File: config.mk
export PLATFORM = ihp-sg13g2
export DESIGN_NAME = lcd_timing_ctrl
export DESIGN_NICKNAME = d
export VERILOG_FILES = /design/src/rtl/lcd_timing_ctrl.sv
export SDC_FILE = /design/constraint.sdc
export NUM_CORES = 1
export LEC_CHECK = 0
export BUFFER_PORTS_ARGS = -buffer_cell sg13g2_buf_2
export CORE_MARGIN = 24
export CORE_UTILIZATION = 40
export CTS_CLUSTER_SIZE = 8
export DETAILED_ROUTE_END_ITERATION = 7
export GPL_TIMING_DRIVEN = 0
export PLACE_DENSITY_LB_ADDON = 0.12
export SLEW_MARGIN = 15
export SYNTH_ARGS = -nofsm -noshare
export SYNTH_HDL_FRONTEND = slang
export SYNTH_SLANG_ARGS = --single-unit
export TNS_END_PERCENT = 1
File: constraint.sdc
create_clock -name clk -period 1.8 [get_ports clk]
set_clock_uncertainty 0.2 [all_clocks]
set_input_delay 0.36 -clock clk [delete_from_list [all_inputs] [get_ports clk]]
set_output_delay 0.36 -clock clk [all_outputs]
set_load 0.005 [all_outputs]
File: src/rtl/lcd_timing_ctrl.sv
`default_nettype none
// ============================================================================
// Module   : lcd_timing_ctrl
// Purpose  : Dot/line sequencer producing LY, PPU mode, STAT/VBlank pulses,
//            renderer start pulses and VRAM/OAM CPU-access locks.
// Revision : 1.0 - initial release
// ============================================================================
module lcd_timing_ctrl #(
    parameter int DOTS_PER_LINE = 456,
    parameter int OAM_DOTS      = 80,
    parameter int XFER_DOTS     = 172,
    parameter int VISIBLE_LINES = 144,
    parameter int TOTAL_LINES   = 154
) (
    input  logic       clk,
    input  logic       reset,
    input  logic       dot_en,
    input  logic       lcd_on,
    input  logic [7:0] lyc,
    input  logic [3:0] stat_sel,
    output logic [7:0] ly,
    output logic [1:0] mode,
    output logic       coincidence,
    output logic       drawline,
    output logic       frame_start,
    output logic       vblank_irq,
    output logic       stat_irq,
    output logic       vram_locked,
    output logic       oam_locked
);

    localparam logic [1:0] c_mode_hblank = 2'd0;
    localparam logic [1:0] c_mode_vblank = 2'd1;
    localparam logic [1:0] c_mode_oam    = 2'd2;
    localparam logic [1:0] c_mode_xfer   = 2'd3;

    localparam logic [8:0] c_dot_last = 9'(DOTS_PER_LINE - 1);
    localparam logic [8:0] c_oam_end  = 9'(OAM_DOTS);
    localparam logic [8:0] c_xfer_end = 9'(OAM_DOTS + XFER_DOTS);
    localparam logic [7:0] c_ly_vis   = 8'(VISIBLE_LINES);
    localparam logic [7:0] c_ly_last  = 8'(TOTAL_LINES - 1);

    logic [8:0] r_dot;
    logic       r_running;
    logic       r_stat_line;

    logic       w_advance;
    logic       w_active;
    logic [8:0] w_dot_nxt;
    logic [7:0] w_ly_nxt;
    logic [1:0] w_mode_nxt;
    logic       w_coin_nxt;
    logic       w_stat_line_nxt;

    assign w_advance = lcd_on & dot_en;
    assign w_active  = r_running | w_advance;

    // The first dot_en after reset or LCD enable parks the counters at (0,0)
    // instead of advancing, so line 0 gets its full OAM period.
    always_comb begin
        w_dot_nxt = r_dot;
        w_ly_nxt  = ly;
        if (w_advance) begin
            if (!r_running) begin
                w_dot_nxt = 9'd0;
                w_ly_nxt  = 8'd0;
            end else if (r_dot == c_dot_last) begin
                w_dot_nxt = 9'd0;
                w_ly_nxt  = (ly == c_ly_last) ? 8'd0 : ly + 8'd1;
            end else begin
                w_dot_nxt = r_dot + 9'd1;
            end
        end
    end

    always_comb begin
        w_mode_nxt = c_mode_hblank;
        if (w_active) begin
            if (w_ly_nxt >= c_ly_vis)        w_mode_nxt = c_mode_vblank;
            else if (w_dot_nxt < c_oam_end)  w_mode_nxt = c_mode_oam;
            else if (w_dot_nxt < c_xfer_end) w_mode_nxt = c_mode_xfer;
            else                             w_mode_nxt = c_mode_hblank;
        end
    end

    assign w_coin_nxt      = (w_ly_nxt == lyc);
    assign w_stat_line_nxt = (stat_sel[3] & w_coin_nxt)
                           | (stat_sel[2] & (w_mode_nxt == c_mode_oam))
                           | (stat_sel[1] & (w_mode_nxt == c_mode_vblank))
                           | (stat_sel[0] & (w_mode_nxt == c_mode_hblank));

    always_ff @(posedge clk) begin
        if (reset || !lcd_on) begin
            r_dot       <= 9'd0;
            ly          <= 8'd0;
            mode        <= c_mode_hblank;
            coincidence <= (lyc == 8'd0);
            drawline    <= 1'b0;
            frame_start <= 1'b0;
            vblank_irq  <= 1'b0;
            stat_irq    <= 1'b0;
            vram_locked <= 1'b0;
            oam_locked  <= 1'b0;
            r_stat_line <= 1'b0;
            r_running   <= 1'b0;
        end else begin
            r_dot       <= w_dot_nxt;
            ly          <= w_ly_nxt;
            mode        <= w_mode_nxt;
            coincidence <= w_coin_nxt;
            drawline    <= w_advance & (w_dot_nxt == c_oam_end) & (w_ly_nxt < c_ly_vis);
            frame_start <= w_advance & (w_dot_nxt == 9'd0) & (w_ly_nxt == 8'd0);
            vblank_irq  <= w_advance & (w_dot_nxt == 9'd0) & (w_ly_nxt == c_ly_vis);
            stat_irq    <= w_stat_line_nxt & ~r_stat_line;
            vram_locked <= (w_mode_nxt == c_mode_xfer);
            oam_locked  <= (w_mode_nxt == c_mode_xfer) | (w_mode_nxt == c_mode_oam);
            r_stat_line <= w_stat_line_nxt;
            r_running   <= r_running | dot_en;
        end
    end

endmodule
`default_nettype wire

==> impl_metrics.json, run 1 <==
{
  "min_period_ns": 1.91,
  "syn2layout_area_growth_pct": 32.1,
  "grt_max_degree": 9,
  "dpl.hpwl_um": 7320,
  "viasPerCell": 6.10,
  "clockBufferDepth": 2,
  "drtAntennaViolNets": 0,
  "die_h_um": 145,
  "synth_top_area_share_pct": 34.9,
  "worstPathRequired_ns": 1.67,
  "start_util_pct": 41.4,
  "postSynthAreaPerCell_um2": 13.7,
  "critPathArrivalTime_ns": 1.78,
  "htree_levels": 2,
  "yosysTopAreaCell": "dfrbpq_1",
  "relSlewSlack_pct": 88.9,
  "ys_seq_elements": 27,
  "synthFlopType": "dfrbpq_1",
  "fin_area_um2": 5020,
  "hold_violations": 0,
  "fp.coreArea_um2": 9160,
  "fin_crit_sh_pct": 106,
  "cp_cell_sequence": "and3_1, and4_1, buf_8, buf_16, a21oi_1, o21ai_1, and4_1, and4_1, nand4_1, buf_2, a21oi_2",
  "leakagePower_nw": 279,
  "hp-class": "flip-flop to flip-flop",
  "crit_path_top_delay_cell": "and4_1",
  "slowest_delay_ns": 0.20,
  "ir_drop_mv": 6.64,
  "layout.nets": 410,
  "reg_top3": "r_dot: 9 flops, ly: 8 flops, mode: 2 flops",
  "crit_type": "flip-flop to flip-flop",
  "ys_types": 34,
  "fin_setup_tns_ns": -0.243,
  "rsz0062_at_grt": "yes",
  "worstSetupEndpointType": "flip-flop",
  "grt_pass1_vias": 2435,
  "antenna_cells": 0,
  "setup_slack_ns": -0.107,
  "io_buffers": 32,
  "final-setup-viol-count": 4,
  "fp.dieArea_um2": 21100,
  "p_per_area_nw_per_um2": 227,
  "synthTopCellsByArea": "dfrbpq_1 35%, nor2_1 5.7%, a21oi_1 5.5%, o21ai_1 4.1%, nand2_1 4.0%",
  "routed_wl_um": 9960,
  "clkSlewWorstSetupHoldPaths_ns": 0.05,
  "insertion_delay_ns": 0.20,
  "drv_fanout": 0,
  "cts_hold_buf": 0,
  "max_cap_violations": 0,
  "grt_pass1_wl_um": 15400,
  "drive_gt1_share_pct": 24.9,
  "chipWidth_um": 145,
  "gp_congestion": 0.498,
  "nFillCells": 553,
  "finalMaxSlewViolations": 0,
  "syn_inst": 278,
  "tapCellCount": 0,
  "remaining_drc_errors": 0,
  "antenna_found_initial": 0,
  "final_cells": 393,
  "cts.sinks": 27,
  "path_common_cell": "and4_1",
  "final_cell_mix": "46 x buf_2, 38 x buf_1, 30 x nor2_1, 27 x tiehi, 20 x a21oi_1",
  "cts_tree": "built",
  "worst-path-buf-inv": 3,
  "dr.pass1.iters": 4,
  "syn-cell-area_um2": 3800,
  "rows": 25,
  "drt-initial-drc-count": 167,
  "crit_fanout": 8,
  "crit_path_start_kind": "flip-flop",
  "final_common_cell": "buf_2",
  "violations": "negative setup slack",
  "cts_root_buf": "buf_4",
  "worst-slew-pin-transition_ns": 0.278,
  "pin_count": 33,
  "gr-total-overflow": 0,
  "dpl-instance-area_um2": 4380,
  "ys_warn_count": 1,
  "vias": 2396,
  "yosysSeqAreaShare_pct": 34.9,
  "numCtsBuffers": 5,
  "max_flop_register": "r_dot",
  "status": "finished with violations",
  "fmax_ghz": 0.524,
  "grtUsageTotal_pct": 6.29,
  "wire_per_inst_um": 25.3,
  "placed_cells": 350,
  "cp_top_family": "simple AND/OR/NAND/NOR gates",
  "largest_reg_flops": 9
}
## layer usage
metal   vias to the layer above  GRT usage [%]  wire [um]
Metal1                     1221              -          -
Metal5                        -              0         33
Metal2                     1058           15.7       4980
Metal3                      114           10.0       4410
Metal4                        3          0.107        539
## layout make-up
class | count | area (um2) | share of cell area (%)
Tie cell | 27 | 196 | 3.91
Clock inverter | 1 | 5.44 | 0.109
Clock buffer | 5 | 72.6 | 1.45
Buffer | 15 | 171 | 3.40
Sequential cell | 27 | 1340 | 26.8
Inverter | 16 | 88.9 | 1.77
Multi-Input combinational cell | 219 | 2310 | 46.1
Timing Repair Buffer | 83 | 829 | 16.5
## synth_stat cells, types with 5 or more instances
| cell | number |
|---|---|
| and2_1 | 11 |
| nor2_1 | 30 |
| inv_1 | 16 |
| nand2_1 | 21 |
| nand3_1 | 12 |
| and4_1 | 6 |
| nand2b_1 | 7 |
| a21oi_1 | 23 |
| nor4_1 | 8 |
| buf_1 | 9 |
| mux2_1 | 6 |
| a221oi_1 | 7 |
| o21ai_1 | 17 |
| xnor2_1 | 6 |
| dfrbpq_1 | 27 |
| a22oi_1 | 11 |
| or4_1 | 6 |
| nor3_1 | 12 |
| nand4_1 | 5 |
| a21o_1 | 8 |
## kinds of logic (layout without fill, tap and decap cells)
| family | Yosys count | after routing | share of synthesized area (%) |
|---|---|---|---|
| other cells | 1 | 27 | 0.191 |
| compound gates | 66 | 66 | 18.1 |
| xor+xnor | 8 | 8 | 3.06 |
| buf+inv | 31 | 120 | 6.12 |
| flops | 27 | 27 | 34.9 |
| mux | 6 | 6 | 2.87 |
| simple gates | 139 | 139 | 34.9 |
## power breakdown
group	internal [W]	switching (W)	total (W)
Combinational	0.0000337	0.0000563	0.0000900
Sequential	0.000814	0.000000867	0.000815
Clock	0.000105	0.000130	0.000235
Total	0.000952	0.000187	0.00114
## worst register-to-register path, delay by kind of cell (launching register included)
| family | cells | stage delay, ns |
|---|---|---|
| compound gates | 3 | 0.27 |
| buf+inv | 3 | 0.29 |
| flops | 1 | 0.19 |
| simple gates | 5 | 0.83 |
## metrics by stage
| stage | power (W) | hold WS, ns | setup WS, ns | util [%] |
|---|---|---|---|---|
| 2_1_floorplan | 0.000872 | 0.0141 | 0.00880 | - |
| 3_3_place_gp | 0.000904 | 0.0247 | -0.561 | 46.7 |
| 3_5_place_dp | 0.000908 | 0.0375 | -0.824 | 47.8 |
| 4_1_cts | 0.00115 | 0.0572 | -0.0583 | 53.4 |
| 5_1_grt | 0.00118 | 0.0612 | -0.229 | 54.7 |
| 6_report | 0.00114 | 0.0567 | -0.107 | 54.7 |
## worst paths after layout
kind                            slack, ns        start       end  cells past startpoint
worst max-delay path                -0.11     r_dot[1]  stat_irq                     11
worst min-delay path                 0.06  r_stat_line  stat_irq                      1
worst max register to register      -0.11     r_dot[1]  stat_irq                     11
worst min register to register       0.06  r_stat_line  stat_irq                      1
## timing repair
item / in CTS / in global routing
pin swaps: 22 / 17
setup buffers: 31 / 6
gates resized for setup: 36 / 17
gates cloned: 0 / 0
setup endpoints to repair: 17 / 9
(Power assumes the default switching activity.)
==> run 2: changes to the inputs <==
--- a/config.mk
+++ b/config.mk
@@ -6,8 +6,11 @@
 export NUM_CORES = 1
 export LEC_CHECK = 0
 export BUFFER_PORTS_ARGS = -buffer_cell sg13g2_buf_2
+export CELL_PAD_IN_SITES_DETAIL_PLACEMENT = 1
+export CELL_PAD_IN_SITES_GLOBAL_PLACEMENT = 2
 export CORE_MARGIN = 24
-export CORE_UTILIZATION = 40
+export CORE_UTILIZATION = 34
+export CTS_BUF_LIST = sg13g2_buf_8
 export CTS_CLUSTER_SIZE = 8
 export DETAILED_ROUTE_END_ITERATION = 7
 export GPL_TIMING_DRIVEN = 0
==> run 2 against run 1 <==
Compared with the run above: the flow still finishes with violations (negative setup slack); die area up 12%; routed wire length up 13%; sequential share of layout area down 0.45 points; via count down 0.33%; sequential cell count unchanged; register-to-register slack worse by 0.06 ns; non-clock buffer count up 7; largest power group unchanged.
==> impl_metrics.json, run 2 (synthesized netlist as in run 1, its figures left out) <==
{
  "status": "finished with violations",
  "violations": "negative setup slack",
  "ir_drop_mv": 3.23,
  "drtAntennaViolNets": 0,
  "crit_path_top_delay_cell": "dfrbpq_1",
  "start_util_pct": 35.2,
  "vias": 2388,
  "hold_violations": 0,
  "tapCellCount": 0,
  "cts.sinks": 27,
  "rows": 27,
  "r2r_end": "stat_irq",
  "worst-path-buf-inv": 6,
  "leakagePower_nw": 341,
  "crit_type": "flip-flop to flip-flop",
  "metal2_length_um": 5870,
  "min_period_ns": 1.97,
  "htree_levels": 2,
  "cts_root_buf": "buf_8",
  "drt-initial-drc-count": 150,
  "worstHoldPathCells": 1,
  "max_cap_violations": 0,
  "largest_reg_flops": 9,
  "fmax_ghz": 0.508,
  "grt_max_degree": 9,
  "drv_fanout": 0,
  "gr-total-overflow": 0,
  "cts_tree": "built",
  "crit_path_start_kind": "flip-flop",
  "viasPerCell": 5.97,
  "fin_area_um2": 5090,
  "die_h_um": 154,
  "antenna_found_initial": 0,
  "drive_gt1_share_pct": 23.0,
  "grt_pass1_wl_um": 17700,
  "reg_top3": "r_dot: 9 flops, ly: 8 flops, mode: 2 flops",
  "syn2layout_area_growth_pct": 34.0,
  "gp_congestion": 0.513,
  "rsz0062_at_grt": "yes",
  "pin_count": 33,
  "worst-slew-pin-transition_ns": 0.274,
  "fp.dieArea_um2": 23600,
  "grtUsageTotal_pct": 6.61,
  "slowest_delay_ns": 0.23,
  "worstSetupEndpointType": "flip-flop",
  "max_flop_register": "r_dot",
  "clockBufferDepth": 2,
  "wire_per_inst_um": 28.2,
  "use_metal4_pct": 0,
  "clkSlewWorstSetupHoldPaths_ns": 0.03,
  "relSlewSlack_pct": 89.1,
  "nFillCells": 806,
  "holdPathEnd": "stat_irq",
  "r2r_cells": 13,
  "io_buffers": 32,
  "critPathArrivalTime_ns": 1.79,
  "ff2ff_setup_slack_ns": -0.17,
  "dpl-instance-area_um2": 4380,
  "final-setup-viol-count": 9,
  "grt_use_metal2_pct": 16.1,
  "fp.coreArea_um2": 10800,
  "routed_wl_um": 11300,
  "insertion_delay_ns": 0.15,
  "cp_top_family": "buffers and inverters",
  "wl_metal3_um": 5140,
  "hp-start": "r_stat_line",
  "dr.pass1.iters": 4,
  "dpl.hpwl_um": 8410,
  "finalMaxSlewViolations": 0,
  "setup_slack_ns": -0.167,
  "chipWidth_um": 154,
  "antenna_cells": 0,
  "reg2reg_from": "r_dot[3]",
  "wl_metal4_um": 252,
  "layout.nets": 417,
  "p_per_area_nw_per_um2": 251,
  "busiest_layer": "Metal2",
  "finalCoreUtilization_pct": 47.2,
  "crit_fanout": 6,
  "gr-usage-metal3_pct": 10.9,
  "fin_crit_sh_pct": 109,
  "remaining_drc_errors": 0,
  "numCtsBuffers": 5,
  "hp-class": "flip-flop to flip-flop",
  "final_cell_mix": "46 x buf_2, 46 x buf_1, 30 x nor2_1, 27 x tiehi, 21 x a21oi_1",
  "cp_cell_sequence": "inv_1, and4_1, buf_8, buf_16, buf_2, o21ai_1, a221oi_1, buf_2, buf_8, nor2_1, a21o_1, a21o_1, a21oi_2",
  "worstPathRequired_ns": 1.63,
  "grt_pass1_vias": 2556
}
## run 2: cell count changes in the layout (fill, tap and decap cells not counted), sizes merged
cell and delta:
buf +7
## run 2: layer usage
metal   vias up  share of wire [%]
Metal3       55                 46
Metal2     1099                 52
Metal1     1234                  -
Metal5        -                  0
Metal4        0                2.2
## run 2: worst max-delay path by stage
stage	slack [ns]	from	endpoint	cells after the start
2_1_floorplan	0.009	r_dot[7]	stat_irq	9
3_3_place_gp	-0.64	lcd_on	stat_irq	8
3_5_place_dp	-0.92	lcd_on	stat_irq	10
4_1_cts	-0.08	r_dot[2]	stat_irq	11
5_1_grt	-0.28	r_dot[3]	stat_irq	11
6_report	-0.17	r_dot[3]	stat_irq	13
## run 2: per-stage QoR
step,setup slack [ns],hold slack [ns],setup TNS [ns],power (W),cells
after floorplan,0.00880,0.0141,0,0.000872,304
after global placement,-0.636,0.0187,-4.81,0.000907,336
after detailed placement,-0.916,0.0228,-9.94,0.000911,350
after CTS,-0.0815,0.0366,-0.240,0.00128,394
after global routing,-0.282,0.0401,-1.69,0.00132,400
final,-0.167,0.0332,-0.824,0.00127,400
## run 2: repair_timing
item,in CTS,in global routing
setup buffers,39,6
pin swaps,25,9
endpoints found under the setup margin,19,9
resized for setup,40,4
endpoints found under the hold margin,0,0
hold buffers,0,0
## run 2: power by group
group	internal (W)	switching, W
Clock	0.000207	0.000151
Combinational	0.0000386	0.0000589
Sequential	0.000818	0.000000774
Total	0.00106	0.000211
## run 2: cell type report
type	count	area, um2	share of cell area, %
timing repair buffer	91	856	16.8
sequential	27	1340	26.3
multi-input combinational	219	2310	45.4
tie	27	196	3.85
clock inverter	1	5.44	0.107
clock buffer	5	118	2.32
buffer	14	178	3.50
inverter	16	87.1	1.71
## run 2: worst reg2reg max path, stage by stage, from the launching register on
cell	delay, ns
dfrbpq_1	0.23
inv_1	0.13
and4_1	0.23
buf_8	0.10
buf_16	0.07
buf_2	0.07
o21ai_1	0.05
a221oi_1	0.17
buf_2	0.16
buf_8	0.09
nor2_1	0.03
a21o_1	0.11
a21o_1	0.13
a21oi_2	0.07
==> run 3: changes to the inputs <==
--- a/config.mk
+++ b/config.mk
@@ -8,13 +8,14 @@
 export BUFFER_PORTS_ARGS = -buffer_cell sg13g2_buf_2
 export CELL_PAD_IN_SITES_DETAIL_PLACEMENT = 1
 export CELL_PAD_IN_SITES_GLOBAL_PLACEMENT = 2
-export CORE_MARGIN = 24
+export CORE_MARGIN = 22
 export CORE_UTILIZATION = 34
 export CTS_BUF_LIST = sg13g2_buf_8
 export CTS_CLUSTER_SIZE = 8
 export DETAILED_ROUTE_END_ITERATION = 7
 export GPL_TIMING_DRIVEN = 0
 export PLACE_DENSITY_LB_ADDON = 0.12
+export SETUP_SLACK_MARGIN = 0.2
 export SLEW_MARGIN = 15
 export SYNTH_ARGS = -nofsm -noshare
 export SYNTH_HDL_FRONTEND = slang
==> run 3 against run 2 <==
Compared with the run above: the run still ends with negative setup slack unresolved; clock power barely moved; worst hold slack better by 0.0047 ns; sequential cell count unchanged; critical path depth shrank 1; sequential share of layout area shrank 0.58 points; global-route usage is 0.20 points higher; core utilization grew 1.3 points; cell count is 2.3% higher; fmax grew 0.40%.
==> impl_metrics.json, run 3 (synthesized netlist as in run 1, its figures left out) <==
{
  "clockBufferDepth": 2,
  "netSwitchingFraction_pct": 16.5,
  "numCtsBuffers": 5,
  "crit_type": "flip-flop to flip-flop",
  "dr.pass1.iters": 4,
  "setup_slack_ns": -0.159,
  "rows": 27,
  "min_period_ns": 1.96,
  "antenna_found_initial": 0,
  "dpl.hpwl_um": 8300,
  "nFillCells": 799,
  "max_cap_violations": 0,
  "crit_path_top_delay_cell": "dfrbpq_2",
  "fmax_ghz": 0.510,
  "htree_levels": 2,
  "pin_count": 33,
  "critPathArrivalTime_ns": 1.78,
  "syn2layout_area_growth_pct": 37.2,
  "chipWidth_um": 150,
  "path_common_cell": "and4_1",
  "comb_power_share_pct": 7.8,
  "final_cell_mix": "49 x buf_2, 49 x buf_1, 30 x nor2_1, 27 x tiehi, 19 x nand2_1",
  "cts.sinks": 27,
  "die_h_um": 150,
  "reg_top3": "r_dot: 9 flops, ly: 8 flops, mode: 2 flops",
  "cp_top_family": "simple AND/OR/NAND/NOR gates",
  "fp.dieArea_um2": 22400,
  "worstSetupEndpointType": "flip-flop",
  "wire_per_inst_um": 27.9,
  "finalMaxSlewViolations": 0,
  "worst-path-buf-inv": 4,
  "p_per_area_nw_per_um2": 245,
  "io_buffers": 32,
  "status": "finished with violations",
  "final-setup-viol-count": 9,
  "slowest_delay_ns": 0.20,
  "drv_fanout": 0,
  "pwr-share-clk_pct": 28.1,
  "gr-total-overflow": 0,
  "cts_root_buf": "buf_8",
  "layout.nets": 425,
  "seq_power_share_pct": 64.1,
  "largest_reg_flops": 9,
  "viasPerCell": 5.89,
  "dpl_worst_slack_ns": -0.814,
  "ir_drop_mv": 5.91,
  "worstPathRequired_ns": 1.63,
  "rsz0062_at_grt": "yes",
  "internal-power_w": 0.00107,
  "violations": "negative setup slack",
  "fin_setup_tns_ns": -0.910,
  "hold_violations": 0,
  "drt-initial-drc-count": 120,
  "placed_cells": 350,
  "cp_cell_sequence": "and3_1, and4_1, buf_8, buf_16, buf_1, a21oi_2, o21ai_1, and4_1, and4_1, nand4_1, buf_2, a21oi_2",
  "relSlewSlack_pct": 88.6,
  "max_flop_register": "r_dot",
  "worst-slew-pin-transition_ns": 0.285,
  "hp-class": "flip-flop to flip-flop",
  "fin_crit_sh_pct": 109,
  "grt_max_degree": 9,
  "tapCellCount": 0,
  "routed_wl_um": 11400,
  "vias": 2410,
  "gp_congestion": 0.482,
  "drive_gt1_share_pct": 24.9,
  "leakagePower_nw": 329,
  "final_cells": 409,
  "power_switching_w": 0.000211,
  "grt_pass1_vias": 2488,
  "grt_pass1_wl_um": 16700,
  "crit_fanout": 7,
  "antenna_cells": 0,
  "fp.coreArea_um2": 10700,
  "crit_path_start_kind": "flip-flop",
  "drtAntennaViolNets": 0,
  "insertion_delay_ns": 0.15,
  "remaining_drc_errors": 0,
  "cts_tree": "built",
  "grtUsageTotal_pct": 6.81,
  "start_util_pct": 35.4,
  "clkSlewWorstSetupHoldPaths_ns": 0.03
}
[run 3: cell types whose count changed in the layout (fill, tap and decap cells not counted), moves of 2 or more]
cell	change
buf_1	+3
buf_2	+3
a21oi_2	+3
nor3_1	-2
a21oi_1	-3
nor3_2	+2
[run 3: power by group through the flow]
stage | Sequential [W] | Clock (W) | Combinational (W)
final | 0.000819 | 0.000359 | 0.0000991
after CTS | 0.000818 | 0.000373 | 0.0000949
after detailed placement | 0.000826 | 0 | 0.0000885
after floorplan | 0.000826 | 0 | 0.0000494
after global placement | 0.000826 | 0 | 0.0000847
after global routing | 0.000818 | 0.000396 | 0.000108
[run 3: final timing paths]
kind / start / end / slack (ns) / depth (start not counted)
max: r_dot[2] / stat_irq / -0.16 / 12
min: r_stat_line / stat_irq / 0.04 / 1
max reg2reg: r_dot[2] / stat_irq / -0.16 / 12
min reg2reg: r_stat_line / stat_irq / 0.04 / 1
[run 3: layer usage]
layer	GRT usage (%)	share of wire (%)	vias to the layer above	wire, um
Metal1	-	-	1253	-
Metal2	16.9	53	1118	6020
Metal3	11.0	45	39	5090
Metal4	0.0841	2.6	0	291
Metal5	0	0	-	0
[run 3: stage by stage]
stage | hold slack [ns] | power, W | utilization, % | instance area, um2
after floorplan | 0.0141 | 0.000875 | - | 4060
after global placement | 0.0256 | 0.000911 | 40.6 | 4350
after detailed placement | 0.0290 | 0.000915 | 41.5 | 4460
after CTS | 0.0380 | 0.00129 | 47.1 | 5050
after global routing | 0.0485 | 0.00132 | 48.6 | 5210
final | 0.0379 | 0.00128 | 48.6 | 5210
[run 3: repair_timing]
item	4_1_cts	5_1_grt
hold buffers	0	0
pin swaps	27	13
setup endpoints to repair	20	14
setup buffers	38	14
gates resized for setup	34	11
[run 3: layout make-up]
cell class / count / area [um2] / share of cell area [%]
Buffer: 15 / 180 / 3.45
Multi-Input combinational cell: 219 / 2340 / 44.8
Timing Repair Buffer: 98 / 942 / 18.1
Clock inverter: 2 / 10.9 / 0.209
Sequential cell: 27 / 1340 / 25.7
Inverter: 16 / 87.1 / 1.67
Clock buffer: 5 / 118 / 2.26
Tie cell: 27 / 196 / 3.76
